**config.mk**
```make
export PLATFORM = asap7
export DESIGN_NAME = mips_run_controller
export DESIGN_NICKNAME = d
export VERILOG_FILES = /design/src/rtl/mips_ctrl_pkg.sv /design/src/rtl/mips_run_controller_key_press_sync.sv /design/src/rtl/mips_run_controller.sv
export SDC_FILE = /design/constraint.sdc
export NUM_CORES = 1
export LEC_CHECK = 0
export ABC_AREA = 1
export BUFFER_PORTS_ARGS = -buffer_cell BUFx2_ASAP7_75t_R
export CAP_MARGIN = 10
export CORE_UTILIZATION = 60
export CORNER = BC
export CTS_CLUSTER_SIZE = 28
export DETAILED_ROUTE_END_ITERATION = 8
export PLACE_DENSITY_LB_ADDON = 0.3
export SLEW_MARGIN = 25
export SYNTH_ARGS = -nofsm -noshare
export SYNTH_HDL_FRONTEND = slang
export SYNTH_SLANG_ARGS = --single-unit
```
**constraint.sdc**
```tcl
# times in ps, capacitances in fF
create_clock -name CLOCK_50 -period 840 [get_ports CLOCK_50]
set_clock_uncertainty 10 [all_clocks]
set_input_delay 126 -clock CLOCK_50 [delete_from_list [all_inputs] [get_ports CLOCK_50]]
set_output_delay 126 -clock CLOCK_50 [all_outputs]
set_load 1 [all_outputs]
```
**src/rtl/mips_ctrl_pkg.sv**
```systemverilog
// Shared constants for the MIPS run/step controller: system state encoding
// and the KEY stability window used by the press filter.
package mips_ctrl_pkg;

    localparam logic [2:0] ST_IDLE      = 3'b000;
    localparam logic [2:0] ST_LOAD      = 3'b001;
    localparam logic [2:0] ST_RUN       = 3'b010;
    localparam logic [2:0] ST_STEP_WAIT = 3'b011;
    localparam logic [2:0] ST_STEP_EXEC = 3'b100;
    localparam logic [2:0] ST_DONE      = 3'b101;
    localparam logic [2:0] ST_FAULT     = 3'b110;

    // Consecutive synchronized-low cycles that make one KEY press.
    localparam int KEY_STABLE_CYC = 4;

endpackage

```
**src/rtl/mips_run_controller_key_press_sync.sv**
```systemverilog
// KEY press detector: 2-FF synchronizer for the raw active-low KEY, then a
// stability filter that emits a single-cycle pulse once the synchronized
// level has been low for KEY_STABLE_CYC consecutive cycles after a high.
// Holding the KEY produces no further pulses until it is seen high again.
module key_press_sync
    import mips_ctrl_pkg::*;
(
    input  logic i_clk,
    input  logic i_rst_n,
    input  logic i_key_n,
    output logic o_press
);

    localparam int CNT_W = $clog2(KEY_STABLE_CYC + 1);
    localparam logic [CNT_W-1:0] LP_LAST = CNT_W'(KEY_STABLE_CYC - 1);

    logic             r_meta;
    logic             r_sync;
    logic             r_armed;
    logic             r_press;
    logic [CNT_W-1:0] r_low_cnt;

    // Two-stage synchronizer; resets to the released (high) level.
    always_ff @(posedge i_clk or negedge i_rst_n) begin
        if (!i_rst_n) begin
            r_meta <= 1'b1;
            r_sync <= 1'b1;
        end else begin
            r_meta <= i_key_n;
            r_sync <= r_meta;
        end
    end

    // Count stable-low cycles; fire once, then wait for a high to re-arm.
    always_ff @(posedge i_clk or negedge i_rst_n) begin
        if (!i_rst_n) begin
            r_armed   <= 1'b1;
            r_low_cnt <= '0;
            r_press   <= 1'b0;
        end else begin
            r_press <= 1'b0;
            if (r_sync) begin
                r_armed   <= 1'b1;
                r_low_cnt <= '0;
            end else if (r_armed) begin
                if (r_low_cnt == LP_LAST) begin
                    r_press   <= 1'b1;
                    r_armed   <= 1'b0;
                    r_low_cnt <= '0;
                end else begin
                    r_low_cnt <= r_low_cnt + CNT_W'(1);
                end
            end
        end
    end

    assign o_press = r_press;

endmodule

```
**src/rtl/mips_run_controller.sv**
```systemverilog
// Run/step sequencer for the MIPS core. Holds the core in reset until the
// program is loaded, then enables the pipeline continuously or one step per
// KEY press, counts enabled cycles (saturating) and stops on program finish
// or when the cycle budget is used up.
// Optional feature: define BREAKPOINT_EN to drop from RUN into STEP_WAIT
// when pc_in matches break_addr; otherwise pc_in/break_addr are ignored.
module mips_run_controller
    import mips_ctrl_pkg::*;
#(
    parameter int CYC_W      = 32,
    parameter int MAX_CYCLES = 4096,
    parameter int PC_W       = 32
)
(
    input  logic             CLOCK_50,
    input  logic             reset_n,
    input  logic             start_sw,
    input  logic             step_mode_sw,
    input  logic             step_key_n,
    input  logic             program_loaded,
    input  logic             program_finished,
    input  logic [PC_W-1:0]  pc_in,
    input  logic [PC_W-1:0]  break_addr,
    output logic             cpu_rst,
    output logic             cpu_en,
    output logic [2:0]       sys_state,
    output logic [CYC_W-1:0] cycle_count,
    output logic             done,
    output logic             fault
);

    localparam logic [CYC_W-1:0] LP_MAX = CYC_W'(MAX_CYCLES);

    logic [2:0]       r_state;
    logic [2:0]       w_next;
    logic             r_cpu_rst;
    logic             r_cpu_en;
    logic             r_done;
    logic             r_fault;
    logic [CYC_W-1:0] r_count;
    logic [CYC_W-1:0] w_count_next;
    logic             w_press;
    logic             w_bp_hit;

    key_press_sync u_key (
        .i_clk   (CLOCK_50),
        .i_rst_n (reset_n),
        .i_key_n (step_key_n),
        .o_press (w_press)
    );

    // Value the counter takes at this edge; the budget check looks ahead so
    // the last budgeted cycle is also the last enabled one.
    assign w_count_next = (r_cpu_en && (r_count != '1)) ? r_count + CYC_W'(1) : r_count;

`ifdef BREAKPOINT_EN
    logic r_bp_armed;

    assign w_bp_hit = r_bp_armed && r_cpu_en && (r_state == ST_RUN) && (pc_in == break_addr);

    // Breakpoint fires once per arrival at break_addr; re-arms when PC moves off it.
    always_ff @(posedge CLOCK_50 or negedge reset_n) begin
        if (!reset_n) begin
            r_bp_armed <= 1'b1;
        end else if (pc_in != break_addr) begin
            r_bp_armed <= 1'b1;
        end else if (w_bp_hit) begin
            r_bp_armed <= 1'b0;
        end
    end
`else
    logic w_unused_bp;

    assign w_bp_hit    = 1'b0;
    assign w_unused_bp = ^{pc_in, break_addr};
`endif

    // Next-state selection; in the running states start_sw, finish and budget override.
    always_comb begin
        w_next = r_state;
        case (r_state)
            ST_IDLE: begin
                if (start_sw) w_next = ST_LOAD;
            end
            ST_LOAD: begin
                if (!start_sw)          w_next = ST_IDLE;
                else if (program_loaded) w_next = step_mode_sw ? ST_STEP_WAIT : ST_RUN;
            end
            ST_RUN, ST_STEP_WAIT, ST_STEP_EXEC: begin
                if (!start_sw)                   w_next = ST_IDLE;
                else if (program_finished)       w_next = ST_DONE;
                else if (w_count_next == LP_MAX) w_next = ST_FAULT;
                else begin
                    case (r_state)
                        ST_RUN: begin
                            if (w_bp_hit || step_mode_sw) w_next = ST_STEP_WAIT;
                        end
                        ST_STEP_WAIT: begin
                            if (!step_mode_sw) w_next = ST_RUN;
                            else if (w_press)  w_next = ST_STEP_EXEC;
                        end
                        default: w_next = ST_STEP_WAIT;
                    endcase
                end
            end
            ST_DONE, ST_FAULT: begin
                if (!start_sw) w_next = ST_IDLE;
            end
            default: w_next = ST_IDLE;
        endcase
    end

    // State and registered outputs, decoded from the next state so they line up with sys_state.
    always_ff @(posedge CLOCK_50 or negedge reset_n) begin
        if (!reset_n) begin
            r_state   <= ST_IDLE;
            r_cpu_rst <= 1'b1;
            r_cpu_en  <= 1'b0;
            r_done    <= 1'b0;
            r_fault   <= 1'b0;
        end else begin
            r_state   <= w_next;
            r_cpu_rst <= (w_next == ST_IDLE) || (w_next == ST_LOAD);
            r_cpu_en  <= (w_next == ST_RUN) || (w_next == ST_STEP_EXEC);
            r_done    <= (w_next == ST_DONE);
            r_fault   <= (w_next == ST_FAULT);
        end
    end

    // Enabled-cycle counter: cleared while loading, saturating, frozen when disabled.
    always_ff @(posedge CLOCK_50 or negedge reset_n) begin
        if (!reset_n) begin
            r_count <= '0;
        end else if (r_state == ST_LOAD) begin
            r_count <= '0;
        end else begin
            r_count <= w_count_next;
        end
    end

    assign cpu_rst     = r_cpu_rst;
    assign cpu_en      = r_cpu_en;
    assign sys_state   = r_state;
    assign cycle_count = r_count;
    assign done        = r_done;
    assign fault       = r_fault;

endmodule

```
**asap7_excerpts/config.mk**
```make
# Some lines of asap7/config.mk
# The design's config.mk overrides what is set with ?=.
export DONT_USE_CELLS          = *x1p*_ASAP7* *xp*_ASAP7*
export DONT_USE_CELLS          += SDF* ICG*
export MIN_ROUTING_LAYER       ?= M2
export MIN_CLK_ROUTING_LAYER   ?= M4
export MAX_ROUTING_LAYER       ?= M7
```
**asap7_excerpts/tech.lef**
```lef
# Some lines of asap7/lef/asap7_tech_1x_201209.lef
LAYER M2
  TYPE ROUTING ;
  DIRECTION HORIZONTAL ;
  WIDTH 0.018 ;
  PITCH 0.045 0.036 ;
END M2
LAYER M3
  TYPE ROUTING ;
  DIRECTION VERTICAL ;
  PITCH 0.036 ;
  WIDTH 0.018 ;
END M3
LAYER M4
  TYPE ROUTING ;
  DIRECTION HORIZONTAL ;
  PITCH 0.048 ;
  WIDTH 0.024 ;
END M4
LAYER M5
  TYPE ROUTING ;
  DIRECTION VERTICAL ;
  PITCH 0.048 ;
  WIDTH 0.024 ;
END M5
LAYER M6
  TYPE ROUTING ;
  DIRECTION HORIZONTAL ;
  PITCH 0.064 ;
  WIDTH 0.032 ;
END M6
LAYER M7
  TYPE ROUTING ;
  DIRECTION VERTICAL ;
  PITCH 0.064 ;
  WIDTH 0.032 ;
  TYPE ROUTING ;
  DIRECTION VERTICAL ;
END M7
# Some lines of asap7/lef/asap7sc7p5t_28_R_1x_220121a.lef
SITE asap7sc7p5t
  CLASS CORE ;
  SIZE 0.054 BY 0.270 ;
END asap7sc7p5t
```
**asap7_excerpts/setRC.tcl**
```tcl
# Some lines of asap7/setRC.tcl
# Resistance in kohm and capacitance in fF, per um of wire. Final timing uses extracted values instead.
set_layer_rc -layer M2 -resistance 4.62311E-02 -capacitance 1.84542E-01
set_layer_rc -layer M3 -resistance 3.63251E-02 -capacitance 1.53955E-01
set_layer_rc -layer M4 -resistance 2.03083E-02 -capacitance 1.89434E-01
set_layer_rc -layer M5 -resistance 1.93005E-02 -capacitance 1.71593E-01
set_layer_rc -layer M6 -resistance 1.18619E-02 -capacitance 1.76146E-01
set_layer_rc -layer M7 -resistance 1.25311E-02 -capacitance 1.47030E-01
set_wire_rc -signal -resistance 3.23151E-02 -capacitance 1.73323E-01
set_wire_rc -clock -resistance 5.13971E-02 -capacitance 1.44549E-01
```
**asap7_excerpts/cells.lib**
```liberty
/* An excerpt, not the whole library; the values are those that the flow read. It holds, for a
   selection of cell families, the type with the most total area after synthesis of the first run.
   Some cells of the worst setup path after layout of the first run are included. Delay tables are
   given for some arcs of that path, cut to the rows and columns near its slews and loads. Units and
   nominal conditions, the same in each file, are given once. Other cells, attributes and tables are
   omitted. */
/* asap7/lib/NLDM/asap7sc7p5t_INVBUF_RVT_FF_nldm_220122.lib.gz */
library (asap7sc7p5t_INVBUF_RVT_FF_nldm_211120) {
  delay_model : table_lookup;
  capacitive_load_unit (1,ff);
  leakage_power_unit : "1pW";
  time_unit : "1ps";
  voltage_unit : "1V";
  input_threshold_pct_fall : 50;
  input_threshold_pct_rise : 50;
  nom_temperature : 0;
  nom_voltage : 0.77;
  output_threshold_pct_fall : 50;
  output_threshold_pct_rise : 50;
  slew_lower_threshold_pct_fall : 10;
  slew_lower_threshold_pct_rise : 10;
  slew_upper_threshold_pct_fall : 90;
  slew_upper_threshold_pct_rise : 90;
  operating_conditions (PVT_0P77V_0C) {
    process : 1;
    temperature : 0;
    voltage : 0.77;
  }
  lu_table_template (delay_template_7x7_x1) {
    variable_1 : input_net_transition;
    variable_2 : total_output_net_capacitance;
  }
  cell (INVx1_ASAP7_75t_R) {
    area : 0.04374;
    pin (Y) {
      direction : output;
      function : "!A";
      max_capacitance : 46.08;
      timing () {
        related_pin : "A";
        timing_sense : negative_unate;
        timing_type : combinational;
        cell_fall (delay_template_7x7_x1) {
          index_1 ("10, 20, 40");
          index_2 ("0.72, 1.44, 2.88");
          values ( \
            "5.91043, 7.93671, 11.3697", \
            "7.4414, 10.1602, 14.3589", \
            "9.35102, 13.0167, 18.6943" \
          );
        }
      }
    }
    pin (A) {
      direction : input;
      capacitance : 0.683716;
    }
  }
}
/* asap7/lib/NLDM/asap7sc7p5t_OA_RVT_FF_nldm_211120.lib.gz */
library (asap7sc7p5t_OA_RVT_FF_nldm_211120) {
  lu_table_template (delay_template_7x7_x1) {
    variable_1 : input_net_transition;
    variable_2 : total_output_net_capacitance;
  }
  cell (OAI21x1_ASAP7_75t_R) {
    area : 0.11664;
    leakage_power () {
      value : 91.5746;
    }
    pin (Y) {
      direction : output;
      function : "(!A1 * !A2) + (!B)";
      max_capacitance : 46.08;
      timing () {
        related_pin : "A2";
        timing_sense : negative_unate;
        timing_type : combinational;
        cell_fall (delay_template_7x7_x1) {
          index_1 ("10, 20");
          index_2 ("0.72, 1.44");
          values ( \
            "7.03989, 8.62288", \
            "8.36556, 10.1542" \
          );
        }
      }
    }
    pin (A1) {
      direction : input;
      capacitance : 1.23921;
    }
    pin (A2) {
      direction : input;
      capacitance : 1.07892;
    }
    pin (B) {
      direction : input;
      capacitance : 1.37889;
    }
  }
}
/* asap7/lib/NLDM/asap7sc7p5t_SIMPLE_RVT_FF_nldm_211120.lib.gz */
library (asap7sc7p5t_SIMPLE_RVT_FF_nldm_250407) {
  lu_table_template (delay_template_7x7) {
    variable_1 : input_net_transition;
    variable_2 : total_output_net_capacitance;
  }
  cell (NAND2x1_ASAP7_75t_R) {
    area : 0.08748;
    cell_leakage_power : 73.0228;
    leakage_power () {
      value : 73.0228;
    }
    pin (Y) {
      direction : output;
      function : "(!A) + (!B)";
      max_capacitance : 46.08;
    }
    pin (A) {
      direction : input;
      capacitance : 1.07898;
    }
    pin (B) {
      direction : input;
      capacitance : 1.08055;
    }
  }
  cell (NOR2x1_ASAP7_75t_R) {
    area : 0.08748;
    cell_leakage_power : 45.8729;
    leakage_power () {
      value : 45.8729;
    }
    pin (Y) {
      direction : output;
      function : "(!A * !B)";
      max_capacitance : 46.08;
      timing () {
        related_pin : "B";
        timing_sense : negative_unate;
        timing_type : combinational;
        cell_fall (delay_template_7x7) {
          index_1 ("10, 20");
          index_2 ("0.72, 1.44");
          values ( \
            "7.09374, 9.07232", \
            "8.81029, 11.4265" \
          );
        }
      }
    }
    pin (A) {
      direction : input;
      capacitance : 1.08944;
    }
    pin (B) {
      direction : input;
      capacitance : 1.10419;
    }
  }
}
/* asap7/lib/NLDM/asap7sc7p5t_SEQ_RVT_FF_nldm_220123.lib */
library (asap7sc7p5t_SEQ_RVT_FF_nldm_220123) {
  lu_table_template (delay_template_7x7) {
    variable_1 : input_net_transition;
    variable_2 : total_output_net_capacitance;
  }
  cell (DFFASRHQNx1_ASAP7_75t_R) {
    area : 0.37908;
    leakage_power () {
      value : 190.671;
    }
    pin (QN) {
      direction : output;
      function : "IQN";
      max_capacitance : 46.08;
      timing () {
        related_pin : "CLK";
        timing_sense : non_unate;
        timing_type : rising_edge;
        cell_fall (delay_template_7x7) {
          index_1 ("20, 40, 80");
          index_2 ("2.88, 5.76, 11.52");
          values ( \
            "51.0991, 60.73, 76.2625", \
            "55.2367, 64.8754, 80.4174", \
            "60.7485, 70.3828, 85.9414" \
          );
        }
      }
    }
    pin (CLK) {
      direction : input;
      capacitance : 0.503152;
    }
    pin (D) {
      direction : input;
      capacitance : 0.623429;
    }
    pin (RESETN) {
      direction : input;
      capacitance : 0.802909;
    }
    pin (SETN) {
      direction : input;
      capacitance : 1.16446;
    }
    ff (IQN,IQNN) {
      clear : "!SETN";
      clocked_on : "CLK";
      next_state : "!D";
      preset : "!RESETN";
    }
  }
}
```
Cells and area after synthesis of the first run, for the excerpt's cell types.
Instances and area: DFFASRHQNx1 (count 46, total area 17.438 um^2); NOR2x1 (count 120, total area 10.498 um^2); NAND2x1 (count 91, total area 7.961 um^2); OAI21x1 (count 38, total area 4.432 um^2); INVx1 (count 78, total area 3.412 um^2); types not in the excerpt (22) (count 152, total area 18.415 um^2); total (count 525, total area 62.155 um^2).

Worst setup path after layout of the first run, arc by arc. Loads are pin plus wire capacitance. Wire resistance can move a delay away from a plain table lookup.

Kind: register to register. Clock arrival at the launching flip-flop: 44.0 ps.

Arcs: DFFASRHQNx1 (pins CLK->QN, edges rise->fall, input wire delay 0.0 ps, input transition 36.8 ps, fanout 4, output load 5.51 fF, cell delay 62.6 ps, arrival at the output 106.6 ps); NOR2x1 (pins B->Y, edges fall->rise, input wire delay 1.5 ps, input transition 41.6 ps, fanout 2, output load 3.56 fF, cell delay 23.2 ps, arrival at the output 131.3 ps); NAND2x2 (pins B->Y, edges rise->fall, input wire delay 0.5 ps, input transition 32.0 ps, fanout 4, output load 6.37 fF, cell delay 16.6 ps, arrival at the output 148.4 ps); NOR2x2 (pins A->Y, edges fall->rise, input wire delay 0.9 ps, input transition 23.4 ps, fanout 3, output load 5.21 fF, cell delay 15.6 ps, arrival at the output 165.0 ps); NAND2x2 (pins B->Y, edges rise->fall, input wire delay 0.5 ps, input transition 21.3 ps, fanout 11, output load 14.22 fF, cell delay 21.7 ps, arrival at the output 187.2 ps); OAI21x1 (pins A2->Y, edges fall->rise, input wire delay 1.7 ps, input transition 39.8 ps, fanout 24, output load 30.05 fF, cell delay 88.1 ps, arrival at the output 277.0 ps); XOR2x2 (pins A->Y, edges rise->fall, input wire delay 5.9 ps, input transition 187.8 ps, fanout 2, output load 2.36 fF, cell delay 52.0 ps, arrival at the output 334.9 ps); NAND2x1 (pins A->Y, edges fall->rise, input wire delay 0.1 ps, input transition 15.1 ps, fanout 2, output load 1.83 fF, cell delay 14.1 ps, arrival at the output 349.1 ps); INVx1 (pins A->Y, edges rise->fall, input wire delay 0.0 ps, input transition 17.2 ps, fanout 1, output load 1.07 fF, cell delay 8.2 ps, arrival at the output 357.4 ps); NAND2x1 (pins A->Y, edges fall->rise, input wire delay 0.0 ps, input transition 9.7 ps, fanout 1, output load 1.24 fF, cell delay 10.7 ps, arrival at the output 368.1 ps); NOR2x1 (pins B->Y, edges rise->fall, input wire delay 0.1 ps, input transition 12.8 ps, fanout 1, output load 1.26 fF, cell delay 9.1 ps, arrival at the output 377.4 ps); NAND2x1 (pins A->Y, edges fall->rise, input wire delay 0.2 ps, input transition 12.1 ps, fanout 1, output load 1.51 fF, cell delay 12.2 ps, arrival at the output 389.7 ps); OAI21x1 (pins A2->Y, edges rise->fall, input wire delay 0.2 ps, input transition 14.9 ps, fanout 1, output load 1.25 fF, cell delay 8.9 ps, arrival at the output 398.8 ps); AOI21x1 (pins A2->Y, edges fall->rise, input wire delay 0.1 ps, input transition 11.1 ps, fanout 3, output load 4.23 fF, cell delay 17.8 ps, arrival at the output 416.8 ps); XOR2x2 (pins A->Y, edges rise->fall, input wire delay 0.6 ps, input transition 30.2 ps, fanout 1, output load 2.37 fF, cell delay 27.8 ps, arrival at the output 445.2 ps); NOR2x2 (pins B->Y, edges fall->rise, input wire delay 0.2 ps, input transition 11.4 ps, fanout 1, output load 0.94 fF, cell delay 6.9 ps, arrival at the output 452.4 ps).

Arrival time: 452.5 ps. Required time: 860.0 ps. Slack: 407.5 ps.

==> results of run 1 <==
[registers in the layout, indices dropped and copies added, names as in the netlist]
name,flops
cpu_en,1
fault,1
done,1
u_key.r_low_cnt,3
cycle_count,32
u_key.r_meta,1
cpu_rst,1
u_key.r_sync,1
u_key.r_armed,1
sys_state,3
u_key.o_press,1
[worst reg2reg max path, stage delays in order (launching register included)]
cell	delay (ps)
DFFASRHQNx1	63
NOR2x1	25
NAND2x2	17
NOR2x2	17
NAND2x2	22
OAI21x1	90
XOR2x2	58
NAND2x1	14
INVx1	8
NAND2x1	11
NOR2x1	9
NAND2x1	12
OAI21x1	9
AOI21x1	18
XOR2x2	28
NOR2x2	7
[synthesized netlist by cell type, drive strengths merged]
cell type,count
AND3,8
AOI211,1
BUF,14
AOI21,19
OA211,1
OR2,1
NOR2,131
AND2,33
OAI21,38
DFFASRHQN,46
NAND3,11
OR4,1
OA21,5
TIEHI,1
NAND2,98
XOR2,21
OR5,1
AOI22,3
INV,81
AO21,2
NOR3,9
[metal layers]
| layer | wire length [µm] | up-vias | share of wire (%) |
|---|---|---|---|
| M1 | - | 1705 | - |
| M2 | 422 | 2371 | 35 |
| M3 | 654 | 267 | 54 |
| M4 | 111 | 36 | 9.1 |
| M5 | 27 | 0 | 2.2 |
| M6 | 0 | 0 | 0 |
| M7 | 0 | - | 0 |
[stage by stage]
stage          power, mW  hold slack, ps
2_1_floorplan      0.219            20.8
3_3_place_gp       0.242            22.1
3_5_place_dp       0.243            22.7
4_1_cts            0.285            20.8
5_1_grt            0.296            21.7
6_report           0.284            19.7
[logic make-up (layout without fill, tap and decap cells)]
logic type,count (synthesis),in the layout,share of synthesized area [%]
AND/OR/NAND/NOR,293,293,45.3
other,1,46,0.0704
XOR/XNOR,21,21,5.42
AO/OA/AOI/OAI,69,69,13.0
buffers and inverters,95,134,8.14
flip-flops,46,46,28.1
[path summary, 6_finish.rpt]
| path | start | cells past startpoint | end |
|---|---|---|---|
| max in group asynchronous | reset_n | 1 | u_key.r_meta |
| worst min-delay path | u_key.r_meta | 1 | u_key.r_sync |
| worst min register to register | u_key.r_meta | 1 | u_key.r_sync |
| worst max-delay path | cycle_count[16] | 15 | cpu_en |
| worst max register to register | cycle_count[16] | 15 | cpu_en |
| min in group asynchronous | reset_n | 1 | cycle_count[18] |
[final cells by class]
| type | instances | area, µm² | area share (%) |
|---|---|---|---|
| multi-input cells | 383 | 39.6 | 57.5 |
| flip-flops and latches | 46 | 17.4 | 25.3 |
| inverters | 81 | 3.59 | 5.20 |
| repair buffers | 45 | 3.28 | 4.76 |
| well taps | 74 | 2.16 | 3.13 |
| tie cells | 46 | 2.01 | 2.92 |
| clock inverters | 3 | 0.496 | 0.719 |
| clock buffers | 5 | 0.365 | 0.529 |
[cells in the final DEF, fill, tap and decap left out]
cell type,instances
NOR2x1,120
NAND2x1,91
INVx1,78
BUFx2,50
DFFASRHQNx1,46
TIEHIx1,46
OAI21x1,38
AND2x2,33
XOR2x2,21
AOI21x1,19
NOR2x2,11
NAND3x1,11
NOR3x1,9
AND3x1,8
NAND2x2,7
OA21x2,5
INVx2,3
AOI22x1,3
AO21x1,2
INVx4,2
OR2x2,1
OA211x2,1
AOI211x1,1
OR5x1,1
OR4x1,1
CKINVDCx5p33,1
[power breakdown]
group | internal, mW | total, mW | switching [mW]
sequential | 0.0691 | 0.0895 | 0.0204
clock | 0.0112 | 0.0422 | 0.0310
combinational | 0.0620 | 0.152 | 0.0902
total | 0.142 | 0.284 | 0.142
==> flow_summary_export.csv, run 1 <==
group,metric,value,unit
synthesis,ys_ff_latch,46,
grt,grt.m3_usage,23.5,%
final_layout,design_area,68.9,µm²
final_layout,drive_gt1_share,22.2,%
synthesis,yosys.area.top_type_share,28.1,%
final_layout,area_growth,10.9,%
worst_setup_path,cpPeakStageDelay,88,ps
grt,top_usage_layer,"M3",
worst_setup_path,path_delay_family,"simple AND/OR/NAND/NOR gates",
placed_design,place_inst,675,
grt,gr-usage-m2,22.2,%
timing,setup-violations-final,0,
grt,grt_usage,10.3,%
final_layout,finalNonFillerCells,683,
timing,worst_slack,408,ps
worst_setup_path,worst-path-max-fanout,24,
die,dieWidth,12.2,µm
placed_design,port_buffers,45,
grt,grt_pass1_vias,4117,
timing,finalCriticalPeriod,432,ps
detailed_routing,drc_errors,0,
final_layout,fillers,551,
status,outcome,"finished clean",
timing,min_period_over_period,51.5,%
clock_network,clk_transition_reported_paths,37,ps
die,core,101,µm²
pwr,ir_drop,0.00159,V
synthesis,syn_avg_cell_area,0.118,µm²
clock_network,htreeDepth,2,
placed_design,place_ws,417,ps
worst_setup_path,regToRegSetupSlack,408,ps
clock_network,postCtsSetupRepairBufs,0,
timing,fmax,2310,MHz
die,ios,110,
synthesis,syn-instance-count,525,
worst_setup_path,worstPathArrival,453,ps
job,maxCapViolCount,0,
timing,tightestPinTransition,188,ps
worst_setup_path,worstSetupPathType,"reg2reg",
final_layout,antenna_cells,0,
clock_network,cts.path.max_buffers,2,
die,die_h,12.2,µm
hold_path,hold_path_class,"reg2reg",
detailed_routing,vias_per_cell,6.41,
synthesis,synth_warnings,1,
worst_setup_path,path_cells,"NOR2x1 -> NAND2x2 -> NOR2x2 -> NAND2x2 -> OAI21x1 -> XOR2x2 -> NAND2x1 -> INVx1 -> NAND2x1 -> NOR2x1 -> NAND2x1 -> OAI21x1 -> AOI21x1 -> XOR2x2 -> NOR2x2",
synthesis,synth_area_leaders,"DFFASRHQNx1, NOR2x1, NAND2x1",
synthesis,synth_top_area_cell,"DFFASRHQNx1",
die,dieArea,148,µm²
grt,m4_usage,1.79,%
worst_setup_path,required,860,ps
pwr,power.leakage,35.1,nW
clock_network,cts_hold_buf,0,
detailed_routing,drtPass1Iterations,4,
final_layout,nets,679,
detailed_routing,wl_per_cell,1.78,µm
grt,grt_pass1_wl,1.97,mm
timing,fin_tns_setup,0,ps
clock_network,cts.sinks,46,
detailed_routing,antenna_left,0,
synthesis,synthDistinctLibCells,27,
worst_setup_path,crit_path_end_kind,"register",
synthesis,seq_area_frac_synth,28.1,%
pwr,powerDensity,4120,mW/mm²
die,num_rows,37,
worst_setup_path,critPathBufInv,1,
placed_design,place.gp.congestion,0.600,
clock_network,numCtsBuffers,5,
timing,slew_headroom,41.3,%
detailed_routing,drt_iter0_markers,73,
placed_design,place.detailed.hpwl,980,µm
worst_setup_path,critPathSlowestCell,"OAI21x1",
final_layout,final_util,68.3,%
die,start_util,61.6,%
clock_network,clk_latency,45,ps
clock_network,cts_tree,"done",
timing,rsz0062_at_grt,"false",
timing,slew_violations,0,
worst_setup_path,start_kind,"register",
clock_network,cts_root_buffer,"BUFx2",
placed_design,placed_area,68.1,µm²
timing,report.final.hold_viol_count,0,
grt,overflow,0,
synthesis,syn-cell-area,62.2,µm²
worst_setup_path,crit_top_cell,"NAND2x1",
detailed_routing,route.vias.total,4379,
detailed_routing,wl,1.22,mm
grt,grt_max_degree,47,
clock_network,post_cts_resize_count,0,
Power figures use the tool's default switching activity.
==> inputs of run 2 (changes only) <==
CORE_UTILIZATION = 51   (was 60)
clock period = 380 ps   (was 840 ps; I/O delays follow)
==> run 2 against run 1 <==
Net effect:
- non-clock buffer count up 13
- critical endpoint unchanged
- count of clock-buffer cells in the layout up 1
- worst hold slack worse by 8.9 ps
==> flow_summary_export.csv, run 2 (synthesized netlist as in run 1, its figures left out) <==
group,metric,value,unit
status,outcome,"finished clean",
grt,grt_max_degree,47,
grt,overflow,0,
placed_design,place.gp.congestion,0.593,
pwr,power.leakage,36.9,nW
grt,grt_usage,9.04,%
final_layout,drive_gt1_share,23.8,%
die,start_util,52.5,%
placed_design,port_buffers,45,
placed_design,place_ws,10.1,ps
worst_setup_path,worstSetupPathType,"reg2reg",
detailed_routing,wl,1.20,mm
timing,slew_headroom,47.5,%
clock_network,htreeDepth,2,
timing,rsz0062_at_grt,"false",
detailed_routing,drt_iter0_markers,53,
die,num_rows,40,
final_layout,largest_reg_flops,32,
pwr,powerDensity,9140,mW/mm²
clock_network,cts.sinks,46,
pwr,ir_drop,0.00384,V
detailed_routing,antenna_left,0,
clock_network,clk_transition_reported_paths,21,ps
die,core,118,µm²
hold_path,hold_path_class,"in2reg",
timing,slew_violations,0,
detailed_routing,vias_per_cell,6.18,
worst_setup_path,worst-path-max-fanout,17,
worst_setup_path,worstPathArrival,380,ps
grt,grt_pass1_vias,4093,
final_layout,nets,692,
die,dieWidth,13.0,µm
timing,tightestPinTransition,168,ps
final_layout,mostFrequentLayoutCells,"NOR2x1, NAND2x1, INVx1",
worst_setup_path,required,400,ps
clock_network,post_cts_resize_count,0,
worst_setup_path,crit_path_end_kind,"register",
timing,finalCriticalPeriod,360,ps
final_layout,area_growth,13.0,%
clock_network,clk_latency,44,ps
timing,report.final.hold_viol_count,0,
detailed_routing,drtPass1Iterations,3,
detailed_routing,drc_errors,0,
final_layout,antenna_cells,0,
worst_setup_path,start_kind,"register",
clock_network,cts.path.max_buffers,2,
detailed_routing,wl_per_cell,1.70,µm
die,ios,110,
clock_network,cts_tree,"done",
job,maxCapViolCount,0,
grt,grt_pass1_wl,1.94,mm
placed_design,place.detailed.hpwl,980,µm
timing,fin_tns_setup,0,ps
clock_network,cts_root_buffer,"BUFx4",
die,dieArea,170,µm²
timing,min_period_over_period,94.7,%
final_layout,layout_commonest_cell,"NOR2x1",
die,die_h,13.0,µm
timing,worst_slack,20.0,ps
timing,setup-violations-final,0,
clock_network,numCtsBuffers,5,
detailed_routing,route.vias.total,4335,
timing,fmax,2780,MHz
==> run 2: cell count changes in the layout (fill, tap and decap cells not counted) <==
cell          delta
BUFx2            -3
BUFx3           +10
BUFx4            +5
BUFx6f           +2
CKINVDCx5p33     -1
INVx3            +1
INVx4            -1
==> run 2: what timing repair did <==
action,CTS,global route
hold endpoints to repair,1,0
setup endpoints to repair,0,1
setup buffers,0,4
hold buffers,1,0
==> run 2: cell type report <==
| class | count | area [µm²] |
|---|---|---|
| clock buffers | 6 | 0.583 |
| flip-flops and latches | 46 | 17.4 |
| inverters | 81 | 3.59 |
| clock inverters | 2 | 0.160 |
| multi-input cells | 383 | 39.6 |
| fillers | 667 | 48.1 |
| well taps | 80 | 2.33 |
| tie cells | 46 | 2.01 |
| repair buffers | 58 | 4.52 |
==> run 2: path summary, 6_finish.rpt <==
path | startpoint | endpoint | slack (ps) | cells after the start
worst max-delay path | cycle_count[17] | cpu_en | 20 | 17
worst min-delay path | step_key_n | u_key.r_meta | 11 | 2
worst max register to register | cycle_count[17] | cpu_en | 20 | 17
worst min register to register | u_key.r_meta | u_key.r_sync | 21 | 1
max in group asynchronous | reset_n | u_key.r_meta | 267 | 1
min in group asynchronous | reset_n | fault | 32 | 1
==> run 2: critical path, stage by stage (launching register included) <==
cell,delay (ps)
DFFASRHQNx1,58
NOR2x1,25
NAND2x2,21
NOR2x2,17
NAND2x2,28
OAI21x1,16
BUFx6f,25
INVx2,14
NAND2x1,12
NAND2x1,14
NAND2x1,9
NOR2x1,9
NAND2x1,10
NOR2x2,11
AOI21x1,10
OAI21x1,17
XOR2x2,26
NOR2x2,7
==> run 2: per-stage QoR <==
stage	utilization (%)	total power, mW	cell area, µm²	instances	hold slack [ps]
global route	59.3	0.670	70.2	702	9.67
finish	59.3	0.642	70.2	702	10.8
floorplan	-	0.485	64.1	570	20.8
detailed placement	58.3	0.547	69.0	689	21.4
global placement	58.3	0.543	69.0	689	21.4
CTS	59.0	0.646	69.8	698	9.94
==> run 2: power by group <==
part	switching, mW	leakage, nW	internal (mW)
combinational	0.208	31.6	0.141
clock	0.0620	0.538	0.0382
sequential	0.0396	4.77	0.153
==> run 2: layer usage <==
metal | routed length, µm | part of all wire (%) | GRT usage, % | up-vias
M5 | 28 | 2.3 | 1.99 | 0
M6 | 0 | 0 | 0 | 0
M7 | 0 | 0 | 0 | -
M4 | 96 | 8.0 | 1.95 | 33
M2 | 438 | 37 | 19.9 | 2360
M1 | - | - | - | 1731
M3 | 631 | 53 | 19.9 | 211
==> inputs of run 3 (changes only) <==
ABC_AREA = default   (was 1)
CORE_UTILIZATION = 47   (was 51)
==> run 3 against run 2 <==
Net effect:
- final cell count decreased by 33%
- highest routed layer unchanged
- design area decreased by 28%
- fmax decreased by 1.3%
- combinational power decreased by 79%
- count of clock-buffer cells in the layout unchanged
- largest cell class unchanged
- worst hold slack improved by 1.8 ps
- largest power group is now sequential cells
- clock power increased by 5%
- sequential cell count unchanged
==> flow_summary_export.csv, run 3 <==
group,metric,value,unit
synthesis,async_flop_share,100,%
die,num_rows,34,
pwr,ir_drop,0.00222,V
worst_setup_path,start_kind,"register",
synthesis,synthDistinctLibCells,40,
worst_setup_path,regToRegSetupSlack,15,ps
timing,report.final.hold_viol_count,0,
placed_design,place.gp.congestion,0.559,
timing,min_period_over_period,96.0,%
final_layout,final_util,58.4,%
synthesis,synth_top_area_cell,"DFFASRHQNx1",
clock_network,post_cts_resize_count,0,
placed_design,port_buffers,45,
timing,rsz0062_at_grt,"false",
timing,fmax,2740,MHz
die,core,86.3,µm²
worst_setup_path,path_cells,"OR5x1 -> OR4x1 -> OR3x2 -> OR3x1 -> XNOR2x2 -> AND5x1 -> AND5x2 -> AO21x1 -> AND2x2",
die,dieWidth,11.5,µm
timing,slew_headroom,53.3,%
worst_setup_path,r2r-end,"fault",
grt,overflow,0,
worst_setup_path,crit_path_end_kind,"register",
status,outcome,"finished clean",
grt,grt_pass1_wl,1.31,mm
grt,grt_pass1_vias,2785,
timing,slew_violations,0,
final_layout,area_growth,19.4,%
die,start_util,48.9,%
clock_network,cts_tree,"done",
clock_network,clk_transition_reported_paths,34,ps
clock_network,numCtsBuffers,5,
detailed_routing,drt_iter0_markers,103,
job,maxCapViolCount,0,
pwr,powerDensity,6070,mW/mm²
die,die_h,11.5,µm
clock_network,clk_latency,43,ps
timing,tightestPinTransition,149,ps
worst_setup_path,cp-startpoint,"cycle_count[1]",
clock_network,cts_root_buffer,"BUFx2",
clock_network,cts.sinks,46,
worst_setup_path,critical_path.endpoint,"fault",
grt,grt_usage,7.52,%
worst_setup_path,r2r_start,"cycle_count[1]",
die,ios,110,
detailed_routing,drc_errors,0,
worst_setup_path,rr_worst_depth,9,
synthesis,syn-cell-area,42.2,µm²
clock_network,postCtsSetupRepairBufs,0,
pwr,power.leakage,27.5,nW
synthesis,synth_area_leaders,"DFFASRHQNx1, XNOR2x2, NOR2x1",
synthesis,synth_most_common_cell,"INVx1",
hold_path,hold_path_class,"in2reg",
final_layout,mostFrequentLayoutCells,"BUFx2, INVx1, DFFASRHQNx1, TIEHIx1, NOR2x1",
synthesis,ys_ff_latch,46,
detailed_routing,antenna_left,0,
worst_setup_path,path_delay_family,"simple AND/OR/NAND/NOR gates",
synthesis,synth_warnings,1,
synthesis,syn-instance-count,298,
detailed_routing,vias_per_cell,6.43,
worst_setup_path,worstPathArrival,384,ps
synthesis,synth_common_cells,"INVx1, DFFASRHQNx1, NOR2x1, XNOR2x2",
final_layout,layout_commonest_cell,"BUFx2",
detailed_routing,wl,797,µm
worst_setup_path,required,399,ps
timing,finalCriticalPeriod,365,ps
final_layout,antenna_cells,0,
worst_setup_path,critPathBufInv,0,
detailed_routing,wl_per_cell,1.70,µm
hold_path,min_path_cells,2,
placed_design,place.detailed.hpwl,625,µm
final_layout,nets,470,
timing,setup-violations-final,0,
synthesis,synth_flop_cell,"DFFASRHQNx1",
timing,fin_tns_setup,0,ps
synthesis,seq_area_frac_synth,41.4,%
synthesis,yosys.area.top_type_share,41.4,%
clock_network,htreeDepth,2,
detailed_routing,route.vias.total,3008,
final_layout,largest_reg_flops,32,
clock_network,cts.path.max_buffers,2,
grt,grt_max_degree,47,
worst_setup_path,critPathSlowestCell,"DFFASRHQNx1",
worst_setup_path,worst-path-max-fanout,5,
die,dieArea,132,µm²
worst_setup_path,cp.depth,9,
worst_setup_path,worstSetupPathType,"reg2reg",
worst_setup_path,cpPeakStageDelay,59,ps
detailed_routing,drtPass1Iterations,3,
clock_network,cts_hold_buf,0,
synthesis,syn_avg_cell_area,0.141,µm²
final_layout,drive_gt1_share,36.0,%
==> run 3: changes by cell type in the layout (fill, tap and decap cells not counted), moves of 19 or more <==
cell | before | now
OAI21x1 | 38 | 10
XOR2x2 | 21 | 2
INVx1 | 78 | 50
NOR2x1 | 120 | 26
NAND2x1 | 91 | 6
XNOR2x2 | 0 | 19
==> run 3: cell families after synthesis <==
group	Yosys count	share of synthesized area, %
simple gates	127	30.2
xor+xnor	22	8.40
compound gates	37	11.2
flops	46	41.4
buf+inv	65	8.75
other cells	1	0.104
==> run 3: stage by stage <==
step                setup slack [ps]  cell area (µm²)  instances  hold slack, ps  total power [mW]
floorplan                       32.0             44.1        343            20.8             0.194
global placement                27.4             49.5        459            20.9             0.204
detailed placement              24.8             49.5        459            21.1             0.204
CTS                             18.7             50.3        467           0.342             0.308
global route                    9.62             50.3        468            9.66             0.317
finish                          15.2             50.3        468            12.6             0.306
==> run 3: power by group <==
part / switching, mW / internal, mW
registers: 0.0105 / 0.117
logic: 0.0434 / 0.0295
clock network: 0.0643 / 0.0403
==> run 3: worst min-delay path by stage <==
stage / startpoint / endpoint / slack [ps]
finish: step_key_n / u_key.r_meta / 13
global route: step_key_n / u_key.r_meta / 10
CTS: step_key_n / u_key.r_meta / 0.3
detailed placement: u_key.r_meta / u_key.r_sync / 21
global placement: u_key.r_meta / u_key.r_sync / 21
floorplan: u_key.r_meta / u_key.r_sync / 21
==> run 3: final cells by class <==
| class | count | area [µm²] |
|---|---|---|
| fill | 488 | 35.9 |
| multi-input combinational | 186 | 21.0 |
| sequential | 46 | 17.4 |
| timing repair buffer | 64 | 4.93 |
| inverter | 50 | 2.19 |
| tie | 46 | 2.01 |
| tap | 68 | 1.98 |
| clock buffer | 6 | 0.598 |
| clock inverter | 2 | 0.190 |
==> run 3: worst register-to-register path: stages (launching register included) <==
cell,delay (ps)
DFFASRHQNx1,59
OR5x1,42
OR4x1,38
OR3x2,31
OR3x1,29
XNOR2x2,26
AND5x1,31
AND5x2,32
AO21x1,30
AND2x2,22
==> run 3: routing by layer <==
metal / vias to the layer above / routed length (µm) / GRT usage (%)
M7: - / 0 / 0
M6: 0 / 0 / 0
M5: 0 / 23 / 2.21
M4: 28 / 75 / 1.68
M3: 180 / 402 / 15.2
M2: 1649 / 295 / 17.5
M1: 1151 / - / -
